[src/rtl/mixcolumns_seq_if.sv]
// Handshake and state bus between the ShiftRows output, the MixColumns stage and the round controller.
// The master drives the start level and the shifted state; the slave returns the mixed state and status.
interface mixcolumns_seq_if;
    logic         colenable;
    logic [127:0] shiftedmatrix;
    logic [127:0] mixedmatrix;
    logic         colsdone;
    logic         colsbusy;

    modport master (
        output colenable,
        output shiftedmatrix,
        input  mixedmatrix,
        input  colsdone,
        input  colsbusy
    );

    modport slave (
        input  colenable,
        input  shiftedmatrix,
        output mixedmatrix,
        output colsdone,
        output colsbusy
    );
endinterface

[src/rtl/mixcolumns_seq.sv]
// AES MixColumns, COLS_PER_CYCLE columns per clock; result and colsdone arrive 1+4/C edges after start.
// No backpressure: a start is accepted only from IDLE, and starts seen while busy are dropped, not queued.
module mixcolumns_seq #(
    parameter int COLS_PER_CYCLE = 1
) (
    input  logic             int_osc,
    input  logic             reset,
    mixcolumns_seq_if.slave  bus
);

    localparam int NCOL = 4;

    if (COLS_PER_CYCLE != 1 && COLS_PER_CYCLE != 2 && COLS_PER_CYCLE != 4) begin : g_bad_cols
        $error("mixcolumns_seq: COLS_PER_CYCLE must be 1, 2 or 4");
    end

    typedef enum logic [1:0] {
        S_IDLE = 2'd0,
        S_RUN  = 2'd1,
        S_DONE = 2'd2
    } state_t;

    state_t       r_state;
    state_t       w_next;
    logic         r_en_q;
    logic [1:0]   r_idx;
    logic [127:0] r_work;
    logic [127:0] r_result;
    logic [127:0] r_mixed;
    logic         r_done;
    logic         r_busy;
    logic         w_start;
    logic         w_last;
    logic         w_load;
    logic         w_fin;

    function automatic logic [7:0] xtime(input logic [7:0] a);
        return {a[6:0], 1'b0} ^ (a[7] ? 8'h1b : 8'h00);
    endfunction

    // Column bytes a0..a3 are ordered top-down, a0 in the most significant byte.
    function automatic logic [31:0] mix_col(input logic [31:0] col);
        logic [7:0] a0, a1, a2, a3;
        logic [7:0] b0, b1, b2, b3;
        a0 = col[31:24];
        a1 = col[23:16];
        a2 = col[15:8];
        a3 = col[7:0];
        b0 = xtime(a0) ^ (xtime(a1) ^ a1) ^ a2 ^ a3;
        b1 = a0 ^ xtime(a1) ^ (xtime(a2) ^ a2) ^ a3;
        b2 = a0 ^ a1 ^ xtime(a2) ^ (xtime(a3) ^ a3);
        b3 = (xtime(a0) ^ a0) ^ a1 ^ a2 ^ xtime(a3);
        return {b0, b1, b2, b3};
    endfunction

    // Edge detect on the start level; a held level fires only once.
    assign w_start = bus.colenable & ~r_en_q;
    assign w_last  = (int'(r_idx) + COLS_PER_CYCLE) >= NCOL;

    always_ff @(posedge int_osc or posedge reset) begin
        if (reset) begin
            r_state <= S_IDLE;
        end else begin
            r_state <= w_next;
        end
    end

    always_comb begin
        w_next = r_state;
        w_load = 1'b0;
        w_fin  = 1'b0;
        case (r_state)
            S_IDLE: begin
                if (w_start) begin
                    w_next = S_RUN;
                    w_load = 1'b1;
                end
            end
            S_RUN: begin
                if (w_last) begin
                    w_next = S_DONE;
                end
            end
            S_DONE: begin
                w_next = S_IDLE;
                w_fin  = 1'b1;
            end
            default: w_next = S_IDLE;
        endcase
    end

    always_ff @(posedge int_osc or posedge reset) begin
        if (reset) begin
            r_en_q   <= 1'b0;
            r_idx    <= 2'd0;
            r_work   <= '0;
            r_result <= '0;
            r_mixed  <= '0;
            r_done   <= 1'b0;
            r_busy   <= 1'b0;
        end else begin
            r_en_q <= bus.colenable;
            r_done <= 1'b0;
            r_busy <= (w_next != S_IDLE);
            if (w_load) begin
                r_work <= bus.shiftedmatrix;
                r_idx  <= 2'd0;
            end
            if (r_state == S_RUN) begin
                for (int c = 0; c < NCOL; c++) begin
                    if (c >= int'(r_idx) && c < int'(r_idx) + COLS_PER_CYCLE) begin
                        r_result[127 - 32*c -: 32] <= mix_col(r_work[127 - 32*c -: 32]);
                    end
                end
                r_idx <= w_last ? 2'd0 : r_idx + 2'(COLS_PER_CYCLE);
            end
            if (w_fin) begin
                r_mixed <= r_result;
                r_done  <= 1'b1;
            end
        end
    end

    assign bus.mixedmatrix = r_mixed;
    assign bus.colsdone    = r_done;
    assign bus.colsbusy    = r_busy;

endmodule

[src/flat_wrapper.sv]
// flat-port wrapper written by rule: the top's interface ports become plain ports
module mixcolumns_seq_flat 
#(
    parameter int COLS_PER_CYCLE = 1
)
  (int_osc, reset, bus_colenable, bus_shiftedmatrix, bus_mixedmatrix, bus_colsdone, bus_colsbusy);
  mixcolumns_seq_if bus_i ();
  input  logic int_osc;
  input  logic reset;
  input wire logic [$bits(bus_i.colenable)-1:0] bus_colenable;
  input wire logic [$bits(bus_i.shiftedmatrix)-1:0] bus_shiftedmatrix;
  output wire logic [$bits(bus_i.mixedmatrix)-1:0] bus_mixedmatrix;
  output wire logic [$bits(bus_i.colsdone)-1:0] bus_colsdone;
  output wire logic [$bits(bus_i.colsbusy)-1:0] bus_colsbusy;
  assign bus_i.colenable = bus_colenable;
  assign bus_i.shiftedmatrix = bus_shiftedmatrix;
  assign bus_mixedmatrix = bus_i.mixedmatrix;
  assign bus_colsdone = bus_i.colsdone;
  assign bus_colsbusy = bus_i.colsbusy;
  mixcolumns_seq #(.COLS_PER_CYCLE(COLS_PER_CYCLE)) u_core (.int_osc(int_osc), .reset(reset), .bus(bus_i));
endmodule
[config.mk]
export PLATFORM = asap7
export DESIGN_NAME = mixcolumns_seq_flat
export DESIGN_NICKNAME = d
export VERILOG_FILES = /design/src/rtl/mixcolumns_seq_if.sv /design/src/rtl/mixcolumns_seq.sv /design/src/flat_wrapper.sv
export SDC_FILE = /design/constraint.sdc
export NUM_CORES = 1
export LEC_CHECK = 0
export BUFFER_PORTS_ARGS = -buffer_cell BUFx2_ASAP7_75t_R
export CAP_MARGIN = 15
export CORE_ASPECT_RATIO = 0.6
export CORE_MARGIN = 1.5
export CORE_UTILIZATION = 60
export CORNER = BC
export CTS_CLUSTER_SIZE = 30
export DETAILED_ROUTE_END_ITERATION = 8
export PLACE_DENSITY_LB_ADDON = 0.05
export SETUP_SLACK_MARGIN = 30.0
export SYNTH_ARGS = -nofsm -noshare
export SYNTH_HDL_FRONTEND = slang
export SYNTH_SLANG_ARGS = --single-unit
[constraint.sdc]
# times in ps, capacitances in fF
create_clock -name int_osc -period 1370 [get_ports int_osc]
set_clock_uncertainty 5 [all_clocks]
set_input_delay 342.5 -clock int_osc [delete_from_list [all_inputs] [get_ports int_osc]]
set_output_delay 342.5 -clock int_osc [all_outputs]
set_load 2 [all_outputs]
======== Yosys cells after proc, flatten, opt, wreduce, memory -nomap -nowiden ========
Cells that the tools add are included.
storage, ports and cells
  register bits ........................... 391
  input port bits ......................... 131
  output and inout port bits .............. 130
  word-level logic and storage cells ...... 141
cells by class
  add/sub/neg operators ................... 2
  $lt $le $gt $ge ......................... 8
  equal/unequal tests ..................... 2
  multiplexer cells ....................... 26
  bitwise operators ....................... 82
  reduce and logical (&&, ||, !) cells .... 10
operator list
  cell                 number
  $xor 8x8->8          80
  $mux 5               16
  $lt 3x32->1 const A  2
  $ge 32x4->1 const B  1
  $lt 1x32->1 const A  1
  $lt 2x32->1 const A  1
  $mux 2               5
  $reduce_and 2->1     4
  $ge 1x2->1 const A   2
  $mux 1               4
  $pmux 2 s2           1
  $reduce_bool 2->1    2
  $add 2x1->3 const B  1
  $logic_and 1x1->1    3
  $add 2x1->2 const B  1
  $eq 2x1->1 const B   1
  $eq 2x2->1 const B   1
  $ge 2x2->1 const A   1
  $logic_not 2->1      1
  $and 1x1->1          1
  $not 1->1            1

======== Logic depth before layout (Yosys ltp) ========
Gate-level depths: netlist of run 1.
  depth after elaboration ................. 6
  depth in mapped cells ................... 8
  mapped depth without buffers ............ 4

======== Worst setup path after synthesis of run 1 ========
No wires, ideal clock.
  kind .................................... input to register
  start ................................... input port bus_colenable
  end ..................................... register u_core.r_work[50]
  library setup time ...................... 14.7 ps
  arrival time ............................ 449.9 ps
  data required time ...................... 1350.3 ps
  setup slack ............................. 900.4 ps
  stages .................................. 7
  path buffers ............................ 3
  cell sequence ........................... INVx1 OR4x1 BUFx6f BUFx12f BUFx12f NAND2x1 OA21x2
on the way
  word-level cells in the longest chain between the ends .. 3
RTL lines
  item                  RTL line               source
  start, declared       flat_wrapper.sv:10     input wire logic [$bits(bus_i.colenable)-1:0] bus_colenable;
  $and 1x1->1           mixcolumns_seq.sv:57   assign w_start = bus.colenable & ~r_en_q;
  $mux 1                mixcolumns_seq.sv:74   if (w_start) begin
  $mux 1                mixcolumns_seq.sv:72   case (r_state)
  end signal, assigned  mixcolumns_seq.sv:106  r_work <= bus.shiftedmatrix;
  end, declared         mixcolumns_seq.sv:27   logic [127:0] r_work;
No other way between the ends.
A chain may end at the register's enable or synchronous reset.

======== Final worst setup path of run 1 ========
  start ................................... input port bus_colenable
  end ..................................... register u_core.r_work[123]
The elaborated chain is that of the path after synthesis.

==> reports/results.txt, run 1 <==
The synthesized cell area was 308.5 µm². The cell taking the most area after synthesis was DFFASRHQNx1_ASAP7_75t_R. The run gives 1 as the H-tree depth reported by CTS. During placement, the flow inserted port buffers numbering 260.

The setup path with the least slack is of type in2reg. The clock insertion delay at the later pin of the skew report was 71 ps; the count of buffer and inverter cells on the critical path was 3. Detailed placement finished with a half-perimeter wire length of 4.168 mm. The die covers 663.7 µm². Clock slew at the register clock pins of the worst setup and hold paths: 15 ps.

The first global-routing pass estimated 8.807 mm of wire. The vertical die dimension is 20.56 µm, and the via count of the routed design is 17865. Largest net degree at the start of global routing: 151. Setup repair after global routing left no endpoint under its margin. The final reports fail on slew limit. Of the cells placed in the final design, the portion with a size suffix greater than 1 is 46.37%. The transition time at the pin with the least slew margin is 350.2 ps. The flow ran to the end, but the final reports show violations.

Destination of the worst register-to-register timing path: u_core.r_work[123]. The relative area change from synthesis to final layout is 13.07%, and the starting utilization of the core area is 61.12%. The tools report the sequential element share of the synthesized area as 48.04%. In this design, the stage delay of the slowest critical-path cell is 70 ps. Launch point of the worst reg-to-reg path: u_core.r_state[0].

The startpoint identified for the worst hold timing path is u_core.r_result[97]. The antenna diode count is 0, and the post-CTS setup buffer count is 0. The family with the most delay on the worst path was simple AND/OR/NAND/NOR gates. Data arrives at the worst endpoint at 641 ps. Pin placement for this block handled 261 I/O pins.

Synthesis handed over a netlist of 1854 instances. After synthesis the netlist holds a flip-flop and latch count of 391. The synthesized area per cell was 0.1664 µm². The number of maximum-capacitance constraint violations is 0, and the detail-routed via count per cell is 6.866.

The M4 wire length is 530 µm. For the final weighted congestion of routability-driven global placement, the log shows 0.5571. The total routed wire length on the M2 layer is 2.288 mm. After clock tree synthesis, the flow added hold-fix buffers numbering 0. Measured along the x axis, the die boundary spans 32.27 µm.

Wire length on M3: 2.691 mm. The critical path's slowest cell is OR4x2_ASAP7_75t_R. In this run the standard cell core region covers 504.8 µm².

The worst hold path passes through 2 cells. For the worst max-slew margin expressed relative to the limit, the log shows -9.443%. TritonCTS built the clock tree. After floorplanning, the core was divided into 64 placement rows. The logic depth of the worst register-to-register path works out to 5. The shortest clock period the worst path allows after layout works out to 595.4 ps.

Setup violation total in the final timing report: 0. Counting distinct cell types in the post-synthesis netlist gives 23. For this run, design rule violations remaining after detail routing come to 0. The path with the worst hold slack has its endpoint at u_core.bus.mixedmatrix[97]. Counting every sink on the clock net gives 391.

The first TritonRoute pass finished after 4 iterations. The highest clock rate came out at 1680 MHz. The number of global-route vias before repair came out at 15915.

The aggregate global-route resource usage was 10.14%; the maximum fanout along the worst path was 124. The tools report the post-layout instance area as 348.8 µm². Summed over all layers, the global routing overflow is 0. The startpoint class of the critical path is an input pin.

Buffers inserted during clock tree synthesis total 20. The worst-case register-to-register setup slack came out at 995 ps. Measured on the finished design, the core utilization comes to 69.10%. The required arrival time at the worst endpoint is 1416 ps. STA classifies the critical path endpoint as a flop.

The worst path uses 43.46% of the clock period. Ranked by total cell area, the synthesized netlist is headed by DFFASRHQNx1_ASAP7_75t_R, XNOR2x2_ASAP7_75t_R, OA21x2_ASAP7_75t_R. The top cell type by area accounts for 48.04% of the synthesized area.

The detailed router finished its first iteration with 388 violations. The worst hold path belongs to the class reg2reg. The final layout contains 2558 nets.

In this run the cell area measured after placement is 340.3 µm². After routing, the total negative slack on setup checks comes to 0 ps. The signal on the critical path passes through BUFx2 > INVx1 > OR4x2 > BUFx6f > NAND2x1 > OA21x2.

The tools report the cell at the root of the clock tree as BUFx8_ASAP7_75t_R. The count of antenna-violating nets left after detailed routing is 0, and the wire length per cell after detailed routing is 2.199 µm. The number of pins exceeding their max-slew limit in the final report is 38.

The logs give 5.721 mm for the total detailed-routing wirelength and 0 for the final-report hold violation count. The number of gates resized after CTS was 0. The number of warnings printed during yosys synthesis is 1, and the deepest clock path buffer count is 3.
## worst min-delay path, cell delays in order (launching register included)
cell                     delay, ps
DFFASRHQNx1_ASAP7_75t_R         44
NAND2x1_ASAP7_75t_R              7
OA21x2_ASAP7_75t_R              12
## cell families (layout without fill, tap and decap cells)
family	after synthesis	count (layout)	synth area share, %
xor gates and xnor gates	432	432	22.46
DFF	391	391	48.04
and+or+nand+nor	396	396	11.25
other	1	391	0.01418
AOI/OAI and AO/OA	389	389	12.88
buffers and inverters	245	442	5.354
## worst max-delay path by stage
stage	startpoint	to	cells past startpoint
6_report	bus_colenable	u_core.r_work[123]	6
5_1_grt	reset	u_core.r_work[123]	5
4_1_cts	bus_colenable	u_core.r_idx[1]	6
3_5_place_dp	bus_colenable	u_core.r_idx[1]	6
3_3_place_gp	bus_colenable	u_core.r_idx[1]	6
2_1_floorplan	reset	u_core.bus.colsbusy	1
## metal layers
metal  GRT usage [%]  vias up
M7                 0        -
M6                 0        0
M5             2.213        4
M4             2.542      222
M3             19.28      971
M2             25.96    10182
M1                 -     6486
## stage by stage
| stage | setup slack, ps | hold WS (ps) | instances |
|---|---|---|---|
| floorplan | 272.4 | 41.44 | 2244 |
| global placement | 765.4 | 42.19 | 2565 |
| detailed placement | 763.3 | 42.73 | 2566 |
| CTS | 833.5 | 36.56 | 2602 |
| global route | 794.4 | 35.18 | 2602 |
| finish | 774.6 | 35.83 | 2602 |
## cells in the final DEF (no fill, tap or decap)
cell type / count
DFFASRHQNx1_ASAP7_75t_R: 391
TIEHIx1_ASAP7_75t_R: 391
NAND2x1_ASAP7_75t_R: 378
OA21x2_ASAP7_75t_R: 378
XNOR2x2_ASAP7_75t_R: 343
BUFx2_ASAP7_75t_R: 263
INVx1_ASAP7_75t_R: 135
XOR2x2_ASAP7_75t_R: 89
BUFx16f_ASAP7_75t_R: 19
AND2x2_ASAP7_75t_R: 7
BUFx8_ASAP7_75t_R: 7
AOI21x1_ASAP7_75t_R: 6
BUFx6f_ASAP7_75t_R: 6
OR4x2_ASAP7_75t_R: 4
AO21x1_ASAP7_75t_R: 4
BUFx12_ASAP7_75t_R: 4
INVx2_ASAP7_75t_R: 2
AND3x1_ASAP7_75t_R: 2
INVx3_ASAP7_75t_R: 2
INVx4_ASAP7_75t_R: 2
OR2x2_ASAP7_75t_R: 1
OR3x2_ASAP7_75t_R: 1
AND4x1_ASAP7_75t_R: 1
OA211x2_ASAP7_75t_R: 1
AND2x6_ASAP7_75t_R: 1
NOR2x1_ASAP7_75t_R: 1
INVx11_ASAP7_75t_R: 1
BUFx3_ASAP7_75t_R: 1
## registers in the layout, summed over array words and instances, names as in the netlist
register / flops
u_core.bus.colsdone: 1
u_core.bus.colsbusy: 1
u_core.r_state: 2
u_core.bus.mixedmatrix: 128
u_core.r_en_q: 1
u_core.r_idx: 2
u_core.r_work: 128
u_core.r_result: 128
## synth_stat cells
cell                     instances
AND2x2_ASAP7_75t_R               8
BUFx2_ASAP7_75t_R               75
BUFx6f_ASAP7_75t_R               4
NOR2x1_ASAP7_75t_R               1
INVx1_ASAP7_75t_R              136
NAND2x1_ASAP7_75t_R            378
AO21x1_ASAP7_75t_R               4
AND4x1_ASAP7_75t_R               1
BUFx3_ASAP7_75t_R               16
AND3x1_ASAP7_75t_R               2
XOR2x2_ASAP7_75t_R              89
OA211x2_ASAP7_75t_R              1
XNOR2x2_ASAP7_75t_R            343
INVx2_ASAP7_75t_R                2
AOI21x1_ASAP7_75t_R              6
OA21x2_ASAP7_75t_R             378
BUFx12f_ASAP7_75t_R             11
BUFx4f_ASAP7_75t_R               1
OR4x1_ASAP7_75t_R                4
DFFASRHQNx1_ASAP7_75t_R        391
TIEHIx1_ASAP7_75t_R              1
OR2x2_ASAP7_75t_R                1
OR3x1_ASAP7_75t_R                1
## cell type report
| type | instances | area, µm² |
|---|---|---|
| clock inverters | 4 | 0.4374 |
| well taps | 161 | 4.695 |
| flip-flops and latches | 391 | 148.2 |
| fillers | 2643 | 156.0 |
| tie cells | 391 | 17.10 |
| repair buffers | 268 | 20.24 |
| multi-input cells | 1217 | 143.9 |
| clock buffers | 32 | 8.150 |
| inverters | 138 | 6.094 |
Power of run 1 is left out: the tool's default activity adds up to more than one toggle a clock period on the data nets, which glitch-free logic cannot reach.
==> inputs of run 2 (changes only) <==
==> constraint.sdc (replaced) <==
# times in ps, capacitances in fF
create_clock -name int_osc -period 560 [get_ports int_osc]
set_clock_uncertainty 5 [all_clocks]
set_input_delay 140 -clock int_osc [delete_from_list [all_inputs] [get_ports int_osc]]
set_output_delay 140 -clock int_osc [all_outputs]
set_load 2 [all_outputs]
==> run 2 against run 1 <==
Against the previous run: the flow now finishes without violations; die area stayed put; worst setup slack got worse by 510 ps; non-clock buffer count grew 4; sequential share of layout area barely moved; cell count hardly changed; critical path depth did not move; critical endpoint is now u_core.r_work[34]; design area about the same.
==> reports/results.txt, run 2 (synthesis gave the netlist of run 1 again) <==
H-tree depth reported by CTS: 1 (unchanged). The run finished with clean final reports. The vertical die dimension came out at 20.56 µm (unchanged). The placement row count came out at 64 (unchanged).

The number of resized instances in the post-cts repair step came out at 0 (unchanged). The family with the most delay on the worst path was simple AND/OR/NAND/NOR gates. For the worst max-slew margin expressed relative to the limit, the log shows 18.07% (+28 points).

By startpoint and endpoint, the worst setup path is classified as in2reg. The wire length per cell after detailed routing is 2.177 µm (-1.0%), and the number of pins exceeding their max-slew limit in the final report is 0 (-100%). For the count of antenna-violating nets left after detailed routing, the log shows 0 (unchanged).

The run gives 538 µm (+1.5%) as the M4 wire length. The tools report the hold slack as 35.11 ps (-0.7235 ps). The run gives 10.11% (-0.030 points) as the aggregate global-route resource usage.

The violation count after the first detailed-routing iteration came out at 500 (+29%). The first-pass iteration count of the detailed router was 4 (unchanged); the final routed DRC violation total was 0 (unchanged). Setup repair after global routing left no endpoint under its margin. The core box area is 504.8 µm² (unchanged).

The count of port buffers added during placement is 260 (unchanged), and the required arrival time at the worst endpoint is 607 ps (-809 ps). After detailed routing, no signal wire sits above M5. In the layout the commonest cells are DFFASRHQNx1_ASAP7_75t_R, TIEHIx1_ASAP7_75t_R, NAND2x1_ASAP7_75t_R, OA21x2_ASAP7_75t_R, XNOR2x2_ASAP7_75t_R.

The maximum fanout along the worst path is 85 (-31%), and the number of placed cells counting well taps is 2568 (+0.078%). Class of the worst hold path: reg2reg. TritonCTS built the clock tree.

The share of layout cells above drive strength 1 is 46.42% (about the same), and the leftover overflow at the end of global routing is 0 (unchanged). The count of buffer and inverter cells on the critical path was 3 (unchanged); the total clock buffers created by CTS was 19 (-5.0%). The tools report the worst path arrival time as 343 ps (-299 ps). The deepest clock path buffer count is 3 (unchanged), and the via count of the routed design is 17776 (-0.50%). The shortest clock period the worst path allows after layout is 295.5 ps. The transition time at the pin with the least slew margin is 262.2 ps (-88.05 ps). The number of ports placed on the die boundary is 261 (unchanged), and the die footprint is 663.7 µm² (unchanged). Based on the critical path, the design can be clocked at up to 3384 MHz. The final cell utilization of the core was 69.09% (about the same); the final weighted congestion of routability-driven global placement was 0.5614 (+0.77%). The peak per-stage delay on the critical path is 36 ps (-34 ps). The run gives 2.623 mm (-2.5%) as the wire length on M3.

The final-report hold violation count was 0 (unchanged). On the critical path, the stage with the largest delay is an instance of OR4x2_ASAP7_75t_R. The post-CTS setup buffer count is 0 (unchanged). The run gives 4.220 mm (+1.3%) as the half-perimeter wire length of the detailed placement result.

The worst setup path is launched from an input pin. The global-route wire length before repair came out at 8.837 mm (+0.34%). Period utilization: 52.77%. The clock slew at the register clock pins of the worst setup and hold paths was 21 ps (+6 ps); the number of buffers added to fix hold violations after cts was 0 (unchanged). The run gives 391 (unchanged) as the TritonCTS sink count. The detail-routed via count per cell was 6.826 (-0.57%). The tools report the starting utilization of the core area as 61.12% (unchanged). The clock insertion delay at the later pin of the skew report came out at 75 ps (+5 ps). The number of maximum-capacitance constraint violations is 0 (unchanged). The antenna diode count is 0 (unchanged). The die span in x came out at 32.27 µm (unchanged). The signal on the critical path passes through BUFx2 > INVx1 > OR4x2 > BUFx6f > NAND2x1 > OA21x2. The tools report the cell at the root of the clock tree as BUFx8_ASAP7_75t_R.

The logs give 124 (-18%) for the largest net degree at the start of global routing and 0 (unchanged) for the setup violation total in the final timing report. The run gives 15980 (+0.41%) as the number of global-route vias before repair. The category of the worst setup path capture point was a flop. The post-route setup TNS was 0 ps (unchanged); the total detailed-routing wirelength was 5.668 mm (-0.93%). The net count reported at finish is 2561 (+0.12%). The relative area change from synthesis to final layout came out at 13.04% (about the same). The filler cell count came out at 2656 (+0.49%). The total routed wire length on the M2 layer came out at 2.258 mm (-1.3%). Final non-filler cell total: 2604 (+0.077%).
run 2: cell types whose count changed in the layout (fill, tap and decap cells not counted), sizes merged:
cell     change
BUF          -2
CKINVDC      +2
INV          +2
run 2: cell type report:
| type | count | area, µm² | share of cell area, % |
|---|---|---|---|
| tap | 161 | 4.695 | 1.346 |
| sequential | 391 | 148.2 | 42.50 |
| inverter | 138 | 6.138 | 1.760 |
| clock buffer | 26 | 6.634 | 1.902 |
| clock inverter | 8 | 1.196 | 0.3428 |
| multi-input combinational | 1217 | 143.9 | 41.26 |
| tie | 391 | 17.10 | 4.904 |
| timing repair buffer | 272 | 20.88 | 5.986 |
run 2: stage by stage:
stage,setup slack [ps],area (µm²)
6_report,264.5,348.8
5_1_grt,264.9,348.8
4_1_cts,269.7,348.1
3_5_place_dp,228.9,340.3
3_3_place_gp,229.9,340.3
2_1_floorplan,43.09,325.6
run 2: final timing paths:
| kind | from | end | slack [ps] | cells past startpoint |
|---|---|---|---|---|
| worst max-delay path | bus_colenable | u_core.r_work[34] | 264 | 6 |
| min in group asynchronous | reset | u_core.bus.mixedmatrix[39] | 71 | 2 |
| max in group asynchronous | reset | u_core.bus.mixedmatrix[24] | 311 | 4 |
| worst min-delay path | u_core.r_result[83] | u_core.bus.mixedmatrix[83] | 35 | 2 |
| worst max register to register | u_core.r_state[0] | u_core.r_work[50] | 280 | 5 |
| worst min register to register | u_core.r_result[83] | u_core.bus.mixedmatrix[83] | 35 | 2 |
run 2: worst register-to-register path, stage by stage, from the launching register on:
cell	delay, ps
DFFASRHQNx1_ASAP7_75t_R	63
INVx2_ASAP7_75t_R	12
OR4x2_ASAP7_75t_R	37
BUFx6f_ASAP7_75t_R	22
NAND2x1_ASAP7_75t_R	105
OA21x2_ASAP7_75t_R	21
run 2: routing by layer:
metal,global-route usage (%),vias to the layer above
M3,19.05,965
M4,2.577,221
M6,0,0
M5,2.506,0
M1,-,6491
M7,0,-
M2,25.78,10099
Power of run 2 is left out for the same reason.
